This run uses the ASAP7 PDK with modified .lib files. The gates' delay, capacitance and power values were changed, so the results differ from those of the original ASAP7. The other PDK files (.lef, .gds, wire RC) are unchanged.

--- src/rtl/pipe_skid_stage_pkg.sv ---
// Shared constants for the pipeline stage register: default payload width,
// default ready-path selection and the occupancy encoding {m_valid, s_valid}.
package pipe_skid_stage_pkg;

  localparam int DATA_BUS_BITS     = 64;
  localparam int PIPE_SKID_DEFAULT = 1;

  // Occupancy of the skid variant, encoded as {m_valid, s_valid}.
  // {0,1} cannot be reached: skid is only written while main is held.
  localparam logic [1:0] OCC_EMPTY = 2'b00;
  localparam logic [1:0] OCC_FULL  = 2'b10;
  localparam logic [1:0] OCC_SKID  = 2'b11;

endpackage

--- src/rtl/pipe_skid_stage.sv ---
// Generic pipeline-stage register with valid/ready handshake, back-pressure
// and flush. SKID=1 adds a second slot so in_ready comes straight from a flop;
// SKID=0 is a single register whose ready is combinational on out_ready.
// out_valid/out_data are always flop outputs, and out_data is zero when idle.
module pipe_skid_stage
  import pipe_skid_stage_pkg::*;
#(
  parameter int WIDTH = DATA_BUS_BITS,
  parameter int SKID  = PIPE_SKID_DEFAULT
) (
  input  logic             clk,
  input  logic             reset,
  input  logic             flush,
  input  logic             in_valid,
  output logic             in_ready,
  input  logic [WIDTH-1:0] in_data,
  output logic             out_valid,
  input  logic             out_ready,
  output logic [WIDTH-1:0] out_data
);

  logic             m_valid_q, m_valid_d;
  logic [WIDTH-1:0] m_data_q,  m_data_d;
  logic             accept, pop;

  assign accept    = in_valid & in_ready;
  assign pop       = m_valid_q & out_ready;
  assign out_valid = m_valid_q;
  assign out_data  = m_data_q;

  // Main register: reset clears both valid and data so out_data reads zero.
  always_ff @(posedge clk) begin
    if (reset) begin
      m_valid_q <= 1'b0;
      m_data_q  <= '0;
    end else begin
      m_valid_q <= m_valid_d;
      m_data_q  <= m_data_d;
    end
  end

  generate
    if (SKID != 0) begin : g_skid
      logic             s_valid_q, s_valid_d;
      logic [WIDTH-1:0] s_data_q,  s_data_d;

      // Ready depends only on the skid slot being free.
      assign in_ready = ~s_valid_q;

      // Next-state for main and skid, keyed on current occupancy.
      always_comb begin
        m_valid_d = m_valid_q;
        m_data_d  = m_data_q;
        s_valid_d = s_valid_q;
        s_data_d  = s_data_q;
        if (flush) begin
          m_valid_d = 1'b0;
          m_data_d  = '0;
          s_valid_d = 1'b0;
          s_data_d  = '0;
        end else begin
          case ({m_valid_q, s_valid_q})
            OCC_EMPTY: begin
              if (accept) begin
                m_valid_d = 1'b1;
                m_data_d  = in_data;
              end
            end
            OCC_FULL: begin
              if (accept && pop) begin
                m_data_d = in_data;
              end else if (pop) begin
                m_valid_d = 1'b0;
                m_data_d  = '0;
              end else if (accept) begin
                s_valid_d = 1'b1;
                s_data_d  = in_data;
              end
            end
            OCC_SKID: begin
              if (pop) begin
                m_data_d  = s_data_q;
                s_valid_d = 1'b0;
                s_data_d  = '0;
              end
            end
            default: begin
            end
          endcase
        end
      end

      // Skid register: cleared on reset alongside main.
      always_ff @(posedge clk) begin
        if (reset) begin
          s_valid_q <= 1'b0;
          s_data_q  <= '0;
        end else begin
          s_valid_q <= s_valid_d;
          s_data_q  <= s_data_d;
        end
      end
    end else begin : g_comb
      // Free slot, or the held entry leaves on this same edge.
      assign in_ready = ~m_valid_q | out_ready;

      // Single-slot next-state: flush wins, then load, then drain to zero.
      always_comb begin
        m_valid_d = m_valid_q;
        m_data_d  = m_data_q;
        if (flush) begin
          m_valid_d = 1'b0;
          m_data_d  = '0;
        end else if (accept) begin
          m_valid_d = 1'b1;
          m_data_d  = in_data;
        end else if (pop) begin
          m_valid_d = 1'b0;
          m_data_d  = '0;
        end
      end
    end
  endgenerate

endmodule

--- config.mk ---
export PLATFORM = asap7
export DESIGN_NAME = pipe_skid_stage
export DESIGN_NICKNAME = d
export VERILOG_FILES = /design/src/rtl/pipe_skid_stage_pkg.sv /design/src/rtl/pipe_skid_stage.sv
export SDC_FILE = /design/constraint.sdc
export NUM_CORES = 1
export LEC_CHECK = 0
export BC_NLDM_LIB_FILES = /design/modified/asap7sc7p5t_AO_RVT_FF_nldm_211120.lib /design/modified/asap7sc7p5t_INVBUF_RVT_FF_nldm_220122.lib /design/modified/asap7sc7p5t_OA_RVT_FF_nldm_211120.lib /design/modified/asap7sc7p5t_SIMPLE_RVT_FF_nldm_211120.lib /design/modified/asap7sc7p5t_SEQ_RVT_FF_nldm_220123.lib
export BUFFER_PORTS_ARGS = -buffer_cell BUFx2_ASAP7_75t_R
export CAP_MARGIN = 5
export CORE_UTILIZATION = 25
export CORNER = BC
export CTS_BUF_LIST = BUFx8_ASAP7_75t_R
export CTS_CLUSTER_SIZE = 25
export DETAILED_ROUTE_END_ITERATION = 8
export PLACE_DENSITY_LB_ADDON = 0.25
export SETUP_SLACK_MARGIN = 15.0
export SYNTH_ARGS = -nofsm -noshare
export SYNTH_HDL_FRONTEND = slang
export SYNTH_SLANG_ARGS = --single-unit
--- constraint.sdc ---
# times in ps, capacitances in fF
create_clock -name clk -period 320 [get_ports clk]
set_input_delay 16 -clock clk [delete_from_list [all_inputs] [get_ports clk]]
set_output_delay 16 -clock clk [all_outputs]
set_load 2 [all_outputs]
--- asap7_excerpts/config.mk ---
# Some lines of asap7/config.mk
# A value set with ?= is a default, which the design's own settings replace.
export DONT_USE_CELLS          = *x1p*_ASAP7* *xp*_ASAP7*
export DONT_USE_CELLS          += SDF* ICG*
export IO_PLACER_H             ?= M4
export IO_PLACER_V             ?= M5
export PLACE_DENSITY ?= 0.60
export MIN_ROUTING_LAYER       ?= M2
export MIN_CLK_ROUTING_LAYER   ?= M4
export MAX_ROUTING_LAYER       ?= M7
--- asap7_excerpts/tech.lef ---
# Some lines of asap7/lef/asap7_tech_1x_201209.lef
LAYER M2
  TYPE ROUTING ;
  DIRECTION HORIZONTAL ;
  WIDTH 0.018 ;
  PITCH 0.045 0.036 ;
END M2
LAYER M3
  TYPE ROUTING ;
  DIRECTION VERTICAL ;
  PITCH 0.036 ;
  WIDTH 0.018 ;
END M3
LAYER M4
  TYPE ROUTING ;
  DIRECTION HORIZONTAL ;
  PITCH 0.048 ;
  WIDTH 0.024 ;
END M4
LAYER M5
  TYPE ROUTING ;
  DIRECTION VERTICAL ;
  PITCH 0.048 ;
  WIDTH 0.024 ;
END M5
LAYER M6
  TYPE ROUTING ;
  DIRECTION HORIZONTAL ;
  PITCH 0.064 ;
  WIDTH 0.032 ;
END M6
LAYER M7
  TYPE ROUTING ;
  DIRECTION VERTICAL ;
  PITCH 0.064 ;
  WIDTH 0.032 ;
  TYPE ROUTING ;
  DIRECTION VERTICAL ;
END M7
# Some lines of asap7/lef/asap7sc7p5t_28_R_1x_220121a.lef
SITE asap7sc7p5t
  CLASS CORE ;
  SIZE 0.054 BY 0.270 ;
END asap7sc7p5t
--- asap7_excerpts/setRC.tcl ---
# Some lines of asap7/setRC.tcl
# kohm/um and fF/um, for estimates until the routed wires are extracted.
set_layer_rc -layer M2 -resistance 4.62311E-02 -capacitance 1.84542E-01
set_layer_rc -layer M3 -resistance 3.63251E-02 -capacitance 1.53955E-01
set_layer_rc -layer M4 -resistance 2.03083E-02 -capacitance 1.89434E-01
set_layer_rc -layer M5 -resistance 1.93005E-02 -capacitance 1.71593E-01
set_layer_rc -layer M6 -resistance 1.18619E-02 -capacitance 1.76146E-01
set_layer_rc -layer M7 -resistance 1.25311E-02 -capacitance 1.47030E-01
set_wire_rc -signal -resistance 3.23151E-02 -capacitance 1.73323E-01
set_wire_rc -clock -resistance 5.13971E-02 -capacitance 1.44549E-01
--- asap7_excerpts/modified/cells.lib ---
/* modified .lib (not the original values) */
/* Excerpt of the modified library that the flow read. It holds, for a selection of cell families,
   the type with the most instances after synthesis of the first run. Some cells of the worst setup
   path after layout of the first run are included. Some of that path's arcs have their delay table,
   with only the index points near the path's slews and loads. Of an arc's conditions, only those
   that set its delay on the path are kept. The other tables are samples, cut to their first index
   points. All files have the units and conditions of the first. Everything else is left out. */
/* /design/modified/asap7sc7p5t_AO_RVT_FF_nldm_211120.lib (modified) */
library (asap7sc7p5t_AO_RVT_FF_nldm_211120) {
  delay_model : table_lookup;
  capacitive_load_unit (1,ff);
  leakage_power_unit : "1pW";
  time_unit : "1ps";
  voltage_unit : "1V";
  input_threshold_pct_fall : 50;
  input_threshold_pct_rise : 50;
  nom_voltage : 0.77;
  output_threshold_pct_fall : 50;
  output_threshold_pct_rise : 50;
  slew_lower_threshold_pct_fall : 10;
  slew_lower_threshold_pct_rise : 10;
  slew_upper_threshold_pct_fall : 90;
  slew_upper_threshold_pct_rise : 90;
  lu_table_template (delay_template_7x7_x1) {
    variable_1 : input_net_transition;
    variable_2 : total_output_net_capacitance;
  }
  power_lut_template (power_template_7x7_x1) {
    variable_1 : input_transition_time;
    variable_2 : total_output_net_capacitance;
  }
  cell (AO21x1_ASAP7_75t_R) {
    area : 0.08748;
    leakage_power () {
      value : 91.0368;
    }
    pin (Y) {
      direction : output;
      function : "(A1 * A2) + (B)";
      internal_power () {
        related_pin : "B";
        when : "(!A1 * !A2)";
        rise_power (power_template_7x7_x1) {
          index_1 ("5, 10");
          index_2 ("0.72, 1.44");
          values ( \
            "0.0946679, 0.0991215", \
            "0.0901223, 0.093787" \
          );
        }
      }
    }
    pin (A1) {
      direction : input;
      capacitance : 0.471206;
      rise_capacitance : 0.471206;
      fall_capacitance : 0.464814;
    }
    pin (A2) {
      direction : input;
      capacitance : 0.481971;
      rise_capacitance : 0.481971;
      fall_capacitance : 0.481841;
    }
    pin (B) {
      direction : input;
      capacitance : 0.482192;
      rise_capacitance : 0.476382;
      fall_capacitance : 0.482192;
    }
  }
  cell (AO32x1_ASAP7_75t_R) {
    area : 0.11664;
    pin (Y) {
      direction : output;
      function : "(A1 * A2 * A3) + (B1 * B2)";
      timing () {
        related_pin : "B1";
        timing_sense : positive_unate;
        timing_type : combinational;
        when : "(A1 * A2 * !A3 * B2)";
        cell_fall (delay_template_7x7_x1) {
          index_1 ("80, 160");
          index_2 ("0.72, 1.44, 2.88");
          values ( \
            "36.1837, 38.6795, 42.7301", \
            "46.6301, 49.3701, 53.6399" \
          );
        }
      }
    }
    pin (A1) {
      direction : input;
      capacitance : 0.422509;
      rise_capacitance : 0.418785;
      fall_capacitance : 0.422509;
    }
    pin (A2) {
      direction : input;
      capacitance : 0.357;
      rise_capacitance : 0.357;
      fall_capacitance : 0.354455;
    }
    pin (A3) {
      direction : input;
      capacitance : 0.39326;
      rise_capacitance : 0.39326;
      fall_capacitance : 0.390512;
    }
    pin (B1) {
      direction : input;
      capacitance : 0.369291;
      rise_capacitance : 0.368721;
      fall_capacitance : 0.369291;
    }
    pin (B2) {
      direction : input;
      capacitance : 0.336748;
      rise_capacitance : 0.336748;
      fall_capacitance : 0.332846;
    }
  }
}
/* /design/modified/asap7sc7p5t_INVBUF_RVT_FF_nldm_220122.lib (modified) */
library (asap7sc7p5t_INVBUF_RVT_FF_nldm_211120) {
  lu_table_template (delay_template_7x7_x1) {
    variable_1 : input_net_transition;
    variable_2 : total_output_net_capacitance;
  }
  cell (BUFx2_ASAP7_75t_R) {
    area : 0.0729;
    pin (Y) {
      direction : output;
      function : "A";
      timing () {
        related_pin : "A";
        timing_sense : positive_unate;
        timing_type : combinational;
        cell_fall (delay_template_7x7_x1) {
          index_1 ("10, 20");
          index_2 ("1.44, 2.88, 5.76");
          values ( \
            "16.6866, 19.1421, 23.3447", \
            "20.156, 22.6211, 26.8268" \
          );
        }
      }
    }
    pin (A) {
      direction : input;
      capacitance : 0.600124;
      rise_capacitance : 0.600124;
      fall_capacitance : 0.599774;
    }
  }
  cell (BUFx3_ASAP7_75t_R) {
    area : 0.08748;
    leakage_power () {
      value : 279.195;
    }
    pin (Y) {
      direction : output;
      function : "A";
    }
    pin (A) {
      direction : input;
      capacitance : 0.721254;
      rise_capacitance : 0.721101;
      fall_capacitance : 0.721254;
    }
  }
  cell (INVx1_ASAP7_75t_R) {
    area : 0.04374;
    leakage_power () {
      value : 37.1825;
    }
    pin (Y) {
      direction : output;
      function : "!A";
      timing () {
        related_pin : "A";
        timing_sense : negative_unate;
        timing_type : combinational;
        cell_rise (delay_template_7x7_x1) {
          index_1 ("5, 10");
          index_2 ("0.72, 1.44");
          values ( \
            "4.16993, 5.75549", \
            "5.35659, 7.10565" \
          );
        }
      }
    }
    pin (A) {
      direction : input;
      capacitance : 0.656367;
      rise_capacitance : 0.656331;
      fall_capacitance : 0.656367;
    }
  }
}
/* /design/modified/asap7sc7p5t_OA_RVT_FF_nldm_211120.lib (modified) */
library (asap7sc7p5t_OA_RVT_FF_nldm_211120) {
  lu_table_template (delay_template_7x7_x1) {
    variable_1 : input_net_transition;
    variable_2 : total_output_net_capacitance;
  }
  cell (OA21x2_ASAP7_75t_R) {
    area : 0.10206;
    leakage_power () {
      value : 124.313;
    }
    pin (Y) {
      direction : output;
      function : "(A1 * B) + (A2 * B)";
      timing () {
        related_pin : "A1";
        timing_sense : positive_unate;
        timing_type : combinational;
        cell_rise (delay_template_7x7_x1) {
          index_1 ("5, 10, 20");
          index_2 ("1.44, 2.88, 5.76");
          values ( \
            "16.4113, 19.0666, 23.615", \
            "17.9448, 20.6007, 25.1455", \
            "20.8849, 23.5135, 28.049" \
          );
        }
      }
    }
    pin (A1) {
      direction : input;
      capacitance : 0.630724;
      rise_capacitance : 0.622322;
      fall_capacitance : 0.630724;
    }
    pin (A2) {
      direction : input;
      capacitance : 0.66146;
      rise_capacitance : 0.66146;
      fall_capacitance : 0.661389;
    }
    pin (B) {
      direction : input;
      capacitance : 0.649047;
      rise_capacitance : 0.649047;
      fall_capacitance : 0.641837;
    }
  }
}
/* /design/modified/asap7sc7p5t_SIMPLE_RVT_FF_nldm_211120.lib (modified) */
library (asap7sc7p5t_SIMPLE_RVT_FF_nldm_250407) {
  lu_table_template (delay_template_7x7) {
    variable_1 : input_net_transition;
    variable_2 : total_output_net_capacitance;
  }
  power_lut_template (power_template_7x7) {
    variable_1 : input_transition_time;
    variable_2 : total_output_net_capacitance;
  }
  cell (AND2x2_ASAP7_75t_R) {
    area : 0.08748;
    cell_leakage_power : 100.528;
    leakage_power () {
      value : 100.528;
    }
    pin (Y) {
      direction : output;
      function : "(A * B)";
      timing () {
        related_pin : "B";
        timing_sense : positive_unate;
        timing_type : combinational;
        cell_fall (delay_template_7x7) {
          index_1 ("20, 40");
          index_2 ("11.52, 23.04, 46.08");
          values ( \
            "34.9863, 49.827, 79.3264", \
            "40.6252, 55.4686, 84.9673" \
          );
        }
      }
    }
    pin (A) {
      direction : input;
      capacitance : 0.446766;
      rise_capacitance : 0.446766;
      fall_capacitance : 0.437846;
    }
    pin (B) {
      direction : input;
      capacitance : 0.455839;
      rise_capacitance : 0.45515;
      fall_capacitance : 0.455839;
    }
  }
  cell (NAND2x1_ASAP7_75t_R) {
    area : 0.08748;
    cell_leakage_power : 75.2135;
    leakage_power () {
      value : 75.2135;
    }
    pin (Y) {
      direction : output;
      function : "(!A) + (!B)";
      timing () {
        related_pin : "A";
        timing_sense : negative_unate;
        timing_type : combinational;
        cell_rise (delay_template_7x7) {
          index_1 ("40, 80");
          index_2 ("2.88, 5.76, 11.52");
          values ( \
            "19.655, 26.4571, 38.5014", \
            "26.5891, 35.4839, 49.5994" \
          );
        }
      }
      internal_power () {
        related_pin : "B";
        rise_power (power_template_7x7) {
          index_1 ("5, 10");
          index_2 ("0.72, 1.44, 2.88");
          values ( \
            "0.189064, 0.206708, 0.222852", \
            "0.172438, 0.187746, 0.205551" \
          );
        }
      }
    }
    pin (A) {
      direction : input;
      capacitance : 1.17609;
      rise_capacitance : 1.17609;
      fall_capacitance : 1.13939;
    }
    pin (B) {
      direction : input;
      capacitance : 1.1778;
      rise_capacitance : 1.17604;
      fall_capacitance : 1.1778;
    }
  }
  cell (NOR2x1_ASAP7_75t_R) {
    area : 0.08748;
    cell_leakage_power : 59.176;
    leakage_power () {
      value : 59.176;
    }
    pin (Y) {
      direction : output;
      function : "(!A * !B)";
    }
    pin (A) {
      direction : input;
      capacitance : 1.14391;
      rise_capacitance : 1.10539;
      fall_capacitance : 1.14391;
    }
    pin (B) {
      direction : input;
      capacitance : 1.1594;
      rise_capacitance : 1.1594;
      fall_capacitance : 1.15734;
    }
  }
  cell (NOR2x2_ASAP7_75t_R) {
    area : 0.1458;
    pin (Y) {
      direction : output;
      function : "(!A * !B)";
      timing () {
        related_pin : "A";
        timing_sense : negative_unate;
        timing_type : combinational;
        cell_fall (delay_template_7x7) {
          index_1 ("20, 40, 80");
          index_2 ("2.88, 5.76");
          values ( \
            "18.0978, 23.4742", \
            "23.3638, 30.3398", \
            "30.3739, 39.5534" \
          );
        }
      }
    }
    pin (A) {
      direction : input;
      capacitance : 2.21373;
      rise_capacitance : 2.14072;
      fall_capacitance : 2.21373;
    }
    pin (B) {
      direction : input;
      capacitance : 2.33791;
      rise_capacitance : 2.33791;
      fall_capacitance : 2.33348;
    }
  }
  cell (OR2x4_ASAP7_75t_R) {
    area : 0.11664;
    cell_leakage_power : 298.211;
    leakage_power () {
      value : 298.211;
    }
    pin (Y) {
      direction : output;
      function : "(A) + (B)";
      timing () {
        related_pin : "A";
        timing_sense : positive_unate;
        timing_type : combinational;
        cell_rise (delay_template_7x7) {
          index_1 ("5, 10");
          index_2 ("2.88, 5.76, 11.52");
          values ( \
            "15.7891, 17.9938, 21.717", \
            "17.0872, 19.2941, 23.0121" \
          );
        }
      }
    }
    pin (A) {
      direction : input;
      capacitance : 0.590206;
      rise_capacitance : 0.577608;
      fall_capacitance : 0.590206;
    }
    pin (B) {
      direction : input;
      capacitance : 0.589081;
      rise_capacitance : 0.589081;
      fall_capacitance : 0.588488;
    }
  }
}
/* /design/modified/asap7sc7p5t_SEQ_RVT_FF_nldm_220123.lib (modified) */
library (asap7sc7p5t_SEQ_RVT_FF_nldm_220123) {
  lu_table_template (delay_template_7x7) {
    variable_1 : input_net_transition;
    variable_2 : total_output_net_capacitance;
  }
  power_lut_template (passive_power_template_7x1) {
    variable_1 : input_transition_time;
  }
  cell (DFFHQNx1_ASAP7_75t_R) {
    area : 0.2916;
    leakage_power () {
      value : 203.442;
    }
    pin (QN) {
      direction : output;
      function : "IQN";
      timing () {
        related_pin : "CLK";
        timing_sense : non_unate;
        timing_type : rising_edge;
        cell_fall (delay_template_7x7) {
          index_1 ("10, 20");
          index_2 ("5.76, 11.52, 23.04");
          values ( \
            "72.2161, 92.7365, 130.647", \
            "75.9869, 96.5494, 134.419" \
          );
        }
      }
    }
    pin (CLK) {
      direction : input;
      capacitance : 0.553331;
      rise_capacitance : 0.548496;
      fall_capacitance : 0.553331;
      internal_power () {
        when : "(!D * !QN)";
        fall_power (passive_power_template_7x1) {
          index_1 ("5, 10");
          values ( \
            "0.532855, 0.528554" \
          );
        }
      }
    }
    pin (D) {
      direction : input;
      capacitance : 0.658631;
      rise_capacitance : 0.658631;
      fall_capacitance : 0.656411;
    }
    ff (IQN,IQNN) {
      clocked_on : "CLK";
      next_state : "!D";
    }
  }
}
The following results are with the modified .lib, not the original.
; ---- Use of the excerpt's cells after synthesis of the first run
[synth_cell_usage]
columns = cell, n, area_um2
row1 = DFFHQNx1, 130, 37.908
row2 = INVx1, 128, 5.599
row3 = AO21x1, 65, 5.686
row4 = NAND2x1, 65, 5.686
row5 = AO32x1, 64, 7.465
row6 = BUFx3, 60, 5.249
row7 = BUFx2, 50, 3.645
row8 = AND2x2, 3, 0.262
row9 = NOR2x1, 3, 0.262
row10 = NOR2x2, 2, 0.292
row11 = OR2x4, 2, 0.233
row12 = OA21x2, 1, 0.102
row13 = types not in the excerpt (9), 79, 14.770
row14 = all cells, 652, 87.159

; ---- Worst setup path after layout of the first run, arc by arc
; Loads are pin plus wire capacitance. Wire resistance can move a delay away from a plain table lookup.
[layout_path_start]
kind = reg2reg
launch_clock_arrival_ps = 55.5
[layout_path_arcs]
columns = cell, pins, edges, wire_delay_in_ps, in_slew_ps, load_cap_fF, arc_delay_ps
row1 = DFFHQNx1, CLK to QN, rise to fall, 0.0, 13.9, 6.95, 77.7
row2 = NAND2x1, A to Y, fall to rise, 0.4, 63.0, 3.24, 24.6
row3 = NOR2x2, A to Y, rise to fall, 0.2, 28.5, 3.69, 21.9
row4 = AND2x2, B to Y, fall to fall, 0.2, 24.9, 39.60, 68.7
row5 = AO32x1, B1 to Y, fall to fall, 7.8, 123.5, 0.69, 41.7
row6 = BUFx2, A to Y, fall to fall, 0.1, 10.4, 0.77, 15.7
[layout_capture]
arrival_ps = 314.5
required_time_ps = 370.1
path_slack_ps = 55.6

The following results are with the modified .lib, not the original.
==> impl_metrics.py, run 1 <==
metrics = {
    "run_status": {
        "status": "finished, final reports clean",
    },
    "clocking": {
        "h-tree-depth": 4,
        "cts-root-buf": "BUFx8",
        "clk_pin_slew_ps": 14,
        "cts_tree": "built",
        "clkSinkCount": 130,
        "numCtsBuffers": 17,
        "insertion_delay_ps": 57,
        "cts.path.max_buffers": 2,
    },
    "critical_path": {
        "r2r_start": "g_skid.s_valid_q",
        "slowest_delay_ps": 78,
        "r2r_cells": 5,
        "path_class": "flop to flop",
        "end_kind": "flop",
        "cp_data_arrival_time_ps": 315,
        "cp.required_ps": 370,
        "path_buf_inv": 1,
        "reg2reg_slack_ps": 56,
        "cpMaxStageDelayCell": "DFFHQNx1",
        "start_kind": "flop",
        "crit_chain": "NAND2x1 -> NOR2x2 -> AND2x2 -> AO32x1 -> BUFx2",
        "path_delay_family": "simple AND/OR/NAND/NOR gates",
        "path_max_fanout": 64,
        "r2r-end": "g_skid.s_data_q[27]",
    },
    "detailed_routing": {
        "m3_length_mm": 1.01,
        "drtIter0Drc": 137,
        "highest-signal-layer": "M5",
        "drc": 0,
        "vias": 6765,
        "wl_m4_um": 147,
        "drt_pass1_iterations": 4,
        "drtAntennaViolNets": 0,
        "wire_per_inst_um": 1.93,
        "viasPerCell": 6.13,
        "wirelength_mm": 2.14,
        "m2_length_um": 897,
    },
    "placement": {
        "place_area_um2": 92.0,
        "dp_hpwl_mm": 1.18,
        "io_buffers": 134,
        "dpl.cell_count": 814,
        "globalplace.congestion": 0.518,
    },
    "floorplan": {
        "die_w_um": 20.7,
        "start_util": 0.255,
        "core_area_um2": 342,
        "boundaryPins": 135,
        "placementRows": 68,
        "die_area_um2": 427,
        "die_h_um": 20.7,
    },
    "global_routing": {
        "grt_first_pass_wirelength_mm": 3.17,
        "grt_pass1_vias": 6258,
        "grt_start_max_net_pins": 66,
        "overflow": 0,
        "track_usage": 0.0595,
    },
    "logic_synthesis": {
        "synth_simple_gate_area_share": 0.0825,
        "synth-adder-area-share": 0,
        "synthCells": 652,
        "synth_comb_area_leader": "compound AO/OA/AOI/OAI gates",
        "synth-seq-cells": 130,
        "yosysWarnings": 1,
        "synth_area_leaders": "DFFHQNx1 43%, AOI221x1 15%, AO32x1 8.6%",
        "synth.top_cell.area_share": 0.435,
        "avgSynthCellArea_um2": 0.134,
        "seq_area_frac_synth": 0.435,
        "synth.cell_area_um2": 87.2,
        "synth-xor-area-share": 0,
        "synth_compound_area_frac": 0.303,
        "syn_nets": 721,
        "yosysTopAreaCell": "DFFHQNx1",
        "ys_types": 21,
    },
    "sta": {
        "fin_tns_setup_ps": 0,
        "report.final.slew_viol_count": 0,
        "max_freq_ghz": 3.78,
        "skew_ps": 4.21,
        "setup_violations": 0,
        "rsz0062_at_grt": "false",
        "worst_slew_pin_slew_ps": 145,
        "hold_slack_ps": 0.993,
        "period_share": 0.826,
        "hold_viol_final": 0,
        "relSlewSlack": 0.548,
        "fin_crit_ps": 264,
    },
    "finish": {
        "final_cells": 1104,
        "antennaDiodeCount": 0,
        "final-seq-area_um2": 37.9,
        "nNetsFinal": 1024,
        "final_common_cell": "BUFx2",
        "fillCellCount": 1644,
        "multiInputGateArea_um2": 33.7,
        "layout_common_cells": "392 x BUFx2, 130 x DFFHQNx1, 129 x INVx1",
        "syn_to_final_growth_pct": 32.1,
        "drive_above_1_share": 0.460,
        "design_area_um2": 115,
    },
    "power": {
        "power_frac_comb": 0.149,
        "clkPwrFrac": 0.428,
        "power_mw": 1.11,
        "switching_share": 0.348,
        "pwr-share-seq": 0.423,
        "p_int_mw": 0.726,
        "powerDensity_nw_per_um2": 9670,
        "peakVddDrop_uv": 3180,
        "p_leak_nw": 101,
        "p_sw_mw": 0.388,
    },
    "min_path": {
        "hold_path_class": "input pin to flop",
        "min_from": "in_data[42]",
        "hold_depth": 5,
        "holdPathEnd": "out_data[42]",
    },
    "run": {
        "maxCapViolCount": 0,
    },
}
## through the flow
step | utilization | worst slack, ps
CTS | 0.318 | 57.2
finish | 0.337 | 55.6
global route | 0.337 | 44.5
global placement | 0.269 | 70.8
floorplan | - | 93.9
detailed placement | 0.269 | 67.4
## synth_stat cells, drive strengths merged
library cell / number
DFFHQN: 130
INV: 130
BUF: 117
AO21: 65
NAND2: 65
AO32: 64
AOI221: 63
NOR2: 5
AND2: 3
AND3: 3
OR2: 3
AND4: 1
AOI211: 1
AOI21: 1
OA21: 1
## routing by layer
layer  track usage  vias up
M1               -     2781
M2           0.132     3623
M3           0.114      283
M4          0.0267       78
M5          0.0193        0
M6               0        0
M7               0        -
## power groups by stage
stage,combinational [mW],clock [mW],sequential [mW]
6_report,0.166,0.476,0.471
5_1_grt,0.177,0.510,0.472
4_1_cts,0.152,0.490,0.472
3_5_place_dp,0.127,0,0.486
3_3_place_gp,0.127,0,0.487
2_1_floorplan,0.0827,0,0.485
## worst reg2reg max path, stage delays in order, from the launching register on
cell and delay (ps):
DFFHQNx1 78, NAND2x1 25, NOR2x2 22, AND2x2 69, AO32x1 50, BUFx2 16
## repair_timing
action	CTS	global route
hold buffers	170	88
gates resized for setup	0	0
hold endpoints to repair	130	65
setup buffers	0	0
## sequential cells by signal (all words and copies together), names as in the netlist
register,flops
g_skid.s_valid_q,1
out_data,64
g_skid.s_data_q,64
out_valid,1
## cells by family after synthesis
logic type             Yosys count
AO/OA/AOI/OAI                  195
buffers and inverters          247
flip-flops                     130
AND/OR/NAND/NOR                 80
## layout make-up
type                    count  area share
inverters                 130      0.0499
flip-flops and latches    130       0.329
clock buffers              18      0.0273
well taps                 136      0.0344
clock inverters            14      0.0104
multi-input cells         275       0.292
repair buffers            401       0.256
## how the worst max path moves through the flow
stage	depth (start not counted)	from	end	slack [ps]
floorplan	6	g_skid.s_valid_q	g_skid.s_data_q[10]	94
global placement	4	g_skid.s_valid_q	g_skid.s_data_q[25]	71
detailed placement	4	g_skid.s_valid_q	g_skid.s_data_q[48]	67
CTS	5	g_skid.s_valid_q	g_skid.s_data_q[46]	57
global route	5	g_skid.s_valid_q	g_skid.s_data_q[46]	44
finish	5	g_skid.s_valid_q	g_skid.s_data_q[27]	56
Power figures use the tool's default switching activity.
==> run 2, diff against run 1 <==
- clock period: 320 -> 270 ps (I/O delays scaled with it)
The following results are with the modified .lib, not the original.
==> run 2 against run 1 <==
Clock-buffer cell count did not move. Utilization rose by 0.17 points. Register-to-register slack got worse by 19 ps. Global-route usage rose by 0.15 points. Die area did not move. Flip-flop and latch count did not move. Critical path depth rose by 2. Worst hold slack improved by 3.8 ps. Critical path type unchanged.
==> impl_metrics.py, run 2 (synthesis gave the netlist of run 1 again) <==
metrics = {
    "sta": {
        "fin_crit_ps": 233,
        "period_share": 0.863,
        "max_freq_ghz": 4.29,
        "report.final.slew_viol_count": 0,
        "skew_ps": 3.49,
        "rsz0062_at_grt": "false",
        "fin_ws_ps": 36.9,
        "fin_tns_setup_ps": 0,
        "hold_viol_final": 0,
        "hold_slack_ps": 4.78,
        "worst_slew_pin_slew_ps": 143,
        "setup_violations": 0,
        "relSlewSlack": 0.555,
    },
    "finish": {
        "final_cells": 1109,
        "nNetsFinal": 1029,
        "final_common_cell": "BUFx2",
        "fillCellCount": 1716,
        "layout_common_cells": "393 x BUFx2, 130 x DFFHQNx1, 129 x INVx1",
        "drive_above_1_share": 0.462,
        "antennaDiodeCount": 0,
        "design_area_um2": 116,
        "syn_to_final_growth_pct": 32.8,
        "fin_util": 0.338,
    },
    "clocking": {
        "clk_pin_slew_ps": 13,
        "h-tree-depth": 4,
        "cts-root-buf": "BUFx8",
        "cts.path.max_buffers": 2,
        "cts_tree": "built",
        "insertion_delay_ps": 54,
        "cts_post_setup_buffers_inserted": 0,
        "clkSinkCount": 130,
        "numCtsBuffers": 17,
    },
    "critical_path": {
        "start_kind": "flop",
        "cp_data_arrival_time_ps": 283,
        "path_max_fanout": 39,
        "end_kind": "flop",
        "path_class": "flop to flop",
        "cp.required_ps": 319,
    },
    "detailed_routing": {
        "viasPerCell": 6.09,
        "drt_pass1_iterations": 4,
        "wire_per_inst_um": 1.96,
        "drtAntennaViolNets": 0,
        "drtIter0Drc": 99,
        "wirelength_mm": 2.17,
        "vias": 6758,
        "drc": 0,
    },
    "run_status": {
        "status": "finished, final reports clean",
    },
    "power": {
        "switching_share": 0.349,
        "pwr-share-seq": 0.422,
        "power_frac_comb": 0.151,
        "p_int_mw": 0.861,
        "p_leak_nw": 103,
        "p_sw_mw": 0.462,
        "powerDensity_nw_per_um2": 11400,
        "power_mw": 1.32,
        "peakVddDrop_uv": 3070,
        "clkPwrFrac": 0.427,
    },
    "floorplan": {
        "placementRows": 68,
        "start_util": 0.255,
        "die_area_um2": 427,
        "die_h_um": 20.7,
        "die_w_um": 20.7,
        "boundaryPins": 135,
        "core_area_um2": 342,
    },
    "run": {
        "maxCapViolCount": 0,
    },
    "placement": {
        "place_ws_ps": 48.4,
        "place_area_um2": 92.5,
        "dp_hpwl_mm": 1.22,
        "io_buffers": 134,
        "dpl.cell_count": 818,
        "globalplace.congestion": 0.515,
    },
    "min_path": {
        "hold_path_class": "input pin to flop",
    },
    "global_routing": {
        "grt_pass1_vias": 6404,
        "grt_first_pass_wirelength_mm": 3.26,
        "overflow": 0,
        "track_usage": 0.0610,
        "grt_start_max_net_pins": 66,
    },
}
run 2: repair_timing:
item | 4_1_cts | 5_1_grt
resized for setup | 0 | 0
hold buffers | 173 | 86
hold endpoints to repair | 130 | 65
run 2: power groups by stage:
stage | Clock [mW] | Sequential (mW) | Combinational [mW]
2_1_floorplan | 0 | 0.575 | 0.0980
3_3_place_gp | 0 | 0.577 | 0.152
3_5_place_dp | 0 | 0.577 | 0.152
4_1_cts | 0.578 | 0.559 | 0.183
5_1_grt | 0.600 | 0.559 | 0.212
6_report | 0.565 | 0.559 | 0.199
run 2: layout make-up:
class	count	area [um2]	area share
multi-input combinational	275	33.7	0.291
sequential	130	37.9	0.327
inverter	130	5.74	0.0496
timing repair buffer	406	30.1	0.260
clock buffer	18	3.15	0.0272
tap	136	3.97	0.0343
clock inverter	14	1.18	0.0102
run 2: path summary, 6_finish.rpt:
| kind | startpoint | endpoint | slack, ps | cells after the start |
|---|---|---|---|---|
| max reg2reg | g_skid.s_valid_q | g_skid.s_data_q[5] | 37 | 7 |
| min reg2reg | g_skid.s_data_q[58] | out_data[58] | 51 | 2 |
| max | g_skid.s_valid_q | g_skid.s_data_q[5] | 37 | 7 |
| min | out_ready | out_valid | 5 | 5 |
run 2: critical path, stage by stage, from the launching register on:
cell and delay (ps):
DFFHQNx1 62, BUFx3 26, INVx2 5, AND3x1 28, NOR2x2 17, BUFx3 37, AO32x1 31, BUFx2 16
run 2: per-layer routing:
metal | GRT usage | wire [um] | share of wire | vias to the layer above
M5 | 0.0197 | 74 | 0.034 | 0
M7 | 0 | 0 | 0 | -
M6 | 0 | 0 | 0 | 0
M4 | 0.0242 | 143 | 0.066 | 84
M3 | 0.119 | 1020 | 0.47 | 289
M2 | 0.136 | 936 | 0.43 | 3594
M1 | - | - | - | 2791
==> run 3, diff against run 2 <==
- CTS_CLUSTER_DIAMETER: unset -> 25
- clock period: 270 -> 190 ps (I/O delays scaled with it)
The following results are with the modified .lib, not the original.
==> run 3 against run 2 <==
Fmax grew 23%. First-iteration DRC count increased by 39%. Worst setup slack worse by 36 ps. Clock-buffer cell count is 3 higher. Highest routed layer unchanged. Power increased by 42%. Register-to-register slack got worse by 36 ps. Utilization grew 0.081 points. Via count down 1.7%. Wire length up 1.8%.
==> impl_metrics.py, run 3 (synthesis gave the netlist of run 1 again) <==
metrics = {
    "run_status": {
        "status": "finished, final reports clean",
    },
    "sta": {
        "setup_violations": 0,
        "period_share": 0.994,
        "rsz0062_at_grt": "true",
        "skew_ps": 3.04,
        "fin_tns_setup_ps": 0,
        "report.final.slew_viol_count": 0,
        "relSlewSlack": 0.690,
        "worst_slew_pin_slew_ps": 99.3,
        "hold_slack_ps": 1.13,
        "hold_viol_final": 0,
        "fin_crit_ps": 189,
        "max_freq_ghz": 5.29,
    },
    "run": {
        "maxCapViolCount": 0,
    },
    "finish": {
        "final-seq-area_um2": 37.9,
        "final_common_cell": "BUFx2",
        "layout_common_cells": "330 x BUFx2, 131 x INVx1, 129 x DFFHQNx1",
        "antennaDiodeCount": 0,
        "syn_to_final_growth_pct": 33.1,
        "multiInputGateArea_um2": 33.9,
        "drive_above_1_share": 0.443,
        "fillCellCount": 1626,
        "nNetsFinal": 996,
    },
    "global_routing": {
        "track_usage": 0.0618,
        "overflow": 0,
        "grt_first_pass_wirelength_mm": 3.30,
        "grt_pass1_vias": 6283,
        "grt_start_max_net_pins": 39,
    },
    "critical_path": {
        "r2r_start": "out_valid",
        "start_kind": "flop",
        "end_kind": "flop",
        "path_class": "flop to flop",
        "cp.required_ps": 240,
        "r2r-end": "g_skid.s_data_q[11]",
        "path_max_fanout": 31,
        "reg2reg_slack_ps": 1,
        "startpoint": "out_valid",
        "cp-endpoint": "g_skid.s_data_q[11]",
        "cp_data_arrival_time_ps": 239,
        "r2r_cells": 6,
    },
    "clocking": {
        "clk_pin_slew_ps": 13,
        "cts-root-buf": "BUFx8",
        "numCtsBuffers": 17,
        "clkSinkCount": 130,
        "cts_tree": "built",
        "insertion_delay_ps": 53,
        "h-tree-depth": 4,
        "cts.path.max_buffers": 2,
    },
    "detailed_routing": {
        "m3_length_mm": 1.00,
        "drtIter0Drc": 138,
        "wl_m4_um": 163,
        "drc": 0,
        "vias": 6643,
        "drt_pass1_iterations": 4,
        "drtAntennaViolNets": 0,
        "viasPerCell": 6.19,
        "m2_length_um": 962,
        "wirelength_mm": 2.21,
        "wire_per_inst_um": 2.06,
        "highest-signal-layer": "M5",
    },
    "floorplan": {
        "die_h_um": 20.7,
        "die_w_um": 20.7,
        "boundaryPins": 135,
        "core_area_um2": 342,
        "placementRows": 68,
        "start_util": 0.255,
        "die_area_um2": 427,
    },
    "power": {
        "power_mw": 1.88,
        "p_leak_nw": 106,
        "peakVddDrop_uv": 5100,
        "powerDensity_nw_per_um2": 16200,
    },
    "placement": {
        "dp_hpwl_mm": 1.37,
        "globalplace.congestion": 0.516,
        "io_buffers": 134,
    },
    "min_path": {
        "hold_path_class": "input pin to flop",
        "min_from": "reset",
    },
}
-- run 3: changes by cell type in the layout (fill, tap and decap cells not counted), moves of 4 or more --
cell,delta
BUFx12f,+8
BUFx2,-63
BUFx3,+9
BUFx6f,+11
INVx4,-4
-- run 3: layer usage --
metal,up-vias,track usage
M1,2722,-
M2,3500,0.146
M3,342,0.113
M4,79,0.0219
M5,0,0.0222
M6,0,0
M7,-,0
-- run 3: what timing repair did --
| item | 4_1_cts | 5_1_grt |
|---|---|---|
| setup buffers | 0 | 4 |
| resized for setup | 4 | 28 |
| cloned | 1 | 5 |
| pin swaps | 0 | 1 |
| setup endpoints to repair | 129 | 129 |
| endpoints found under the hold margin | 129 | 38 |
| hold buffers | 175 | 22 |
-- run 3: how the worst min path moves through the flow --
stage | to | slack (ps) | cells past startpoint
floorplan | out_data[16] | 10 | 2
global placement | g_skid.s_data_q[12] | 23 | 2
detailed placement | g_skid.s_data_q[11] | 23 | 2
CTS | g_skid.s_data_q[50] | -35 | 2
global route | g_skid.s_data_q[55] | 0.8 | 5
finish | out_data[1] | 1 | 4
-- run 3: cell type report --
| class | instances | share of cell area |
|---|---|---|
| Sequential cell | 130 | 0.327 |
| Inverter | 130 | 0.0495 |
| Clock buffer | 21 | 0.0317 |
| Tap cell | 136 | 0.0342 |
| Clock inverter | 8 | 0.00465 |
| Multi-Input combinational cell | 275 | 0.292 |
| Timing Repair Buffer | 373 | 0.261 |
-- run 3: per-stage QoR --
stage,utilization,std cells,cell area [um2],worst slack [ps]
after floorplan,-,652,87.5,-23.9
after global routing,0.339,1073,116,-6.09
after CTS,0.328,1042,112,1.99
final,0.339,1073,116,1.12
after detailed placement,0.277,837,94.9,-2.33
after global placement,0.277,837,94.9,-1.66
-- run 3: where the power goes --
| part | leakage [nW] | switching (mW) | internal (mW) |
|---|---|---|---|
| sequential | 28.9 | 0.0159 | 0.779 |
| combinational | 70.1 | 0.171 | 0.139 |
| clock | 7.23 | 0.418 | 0.355 |
-- run 3: worst max-delay path: stages (launching register included) --
cell      delay (ps)
DFFHQNx1          53
BUFx3             23
INVx4              6
AND3x2            30
NOR2x2            17
BUFx6f            25
AO32x1            26
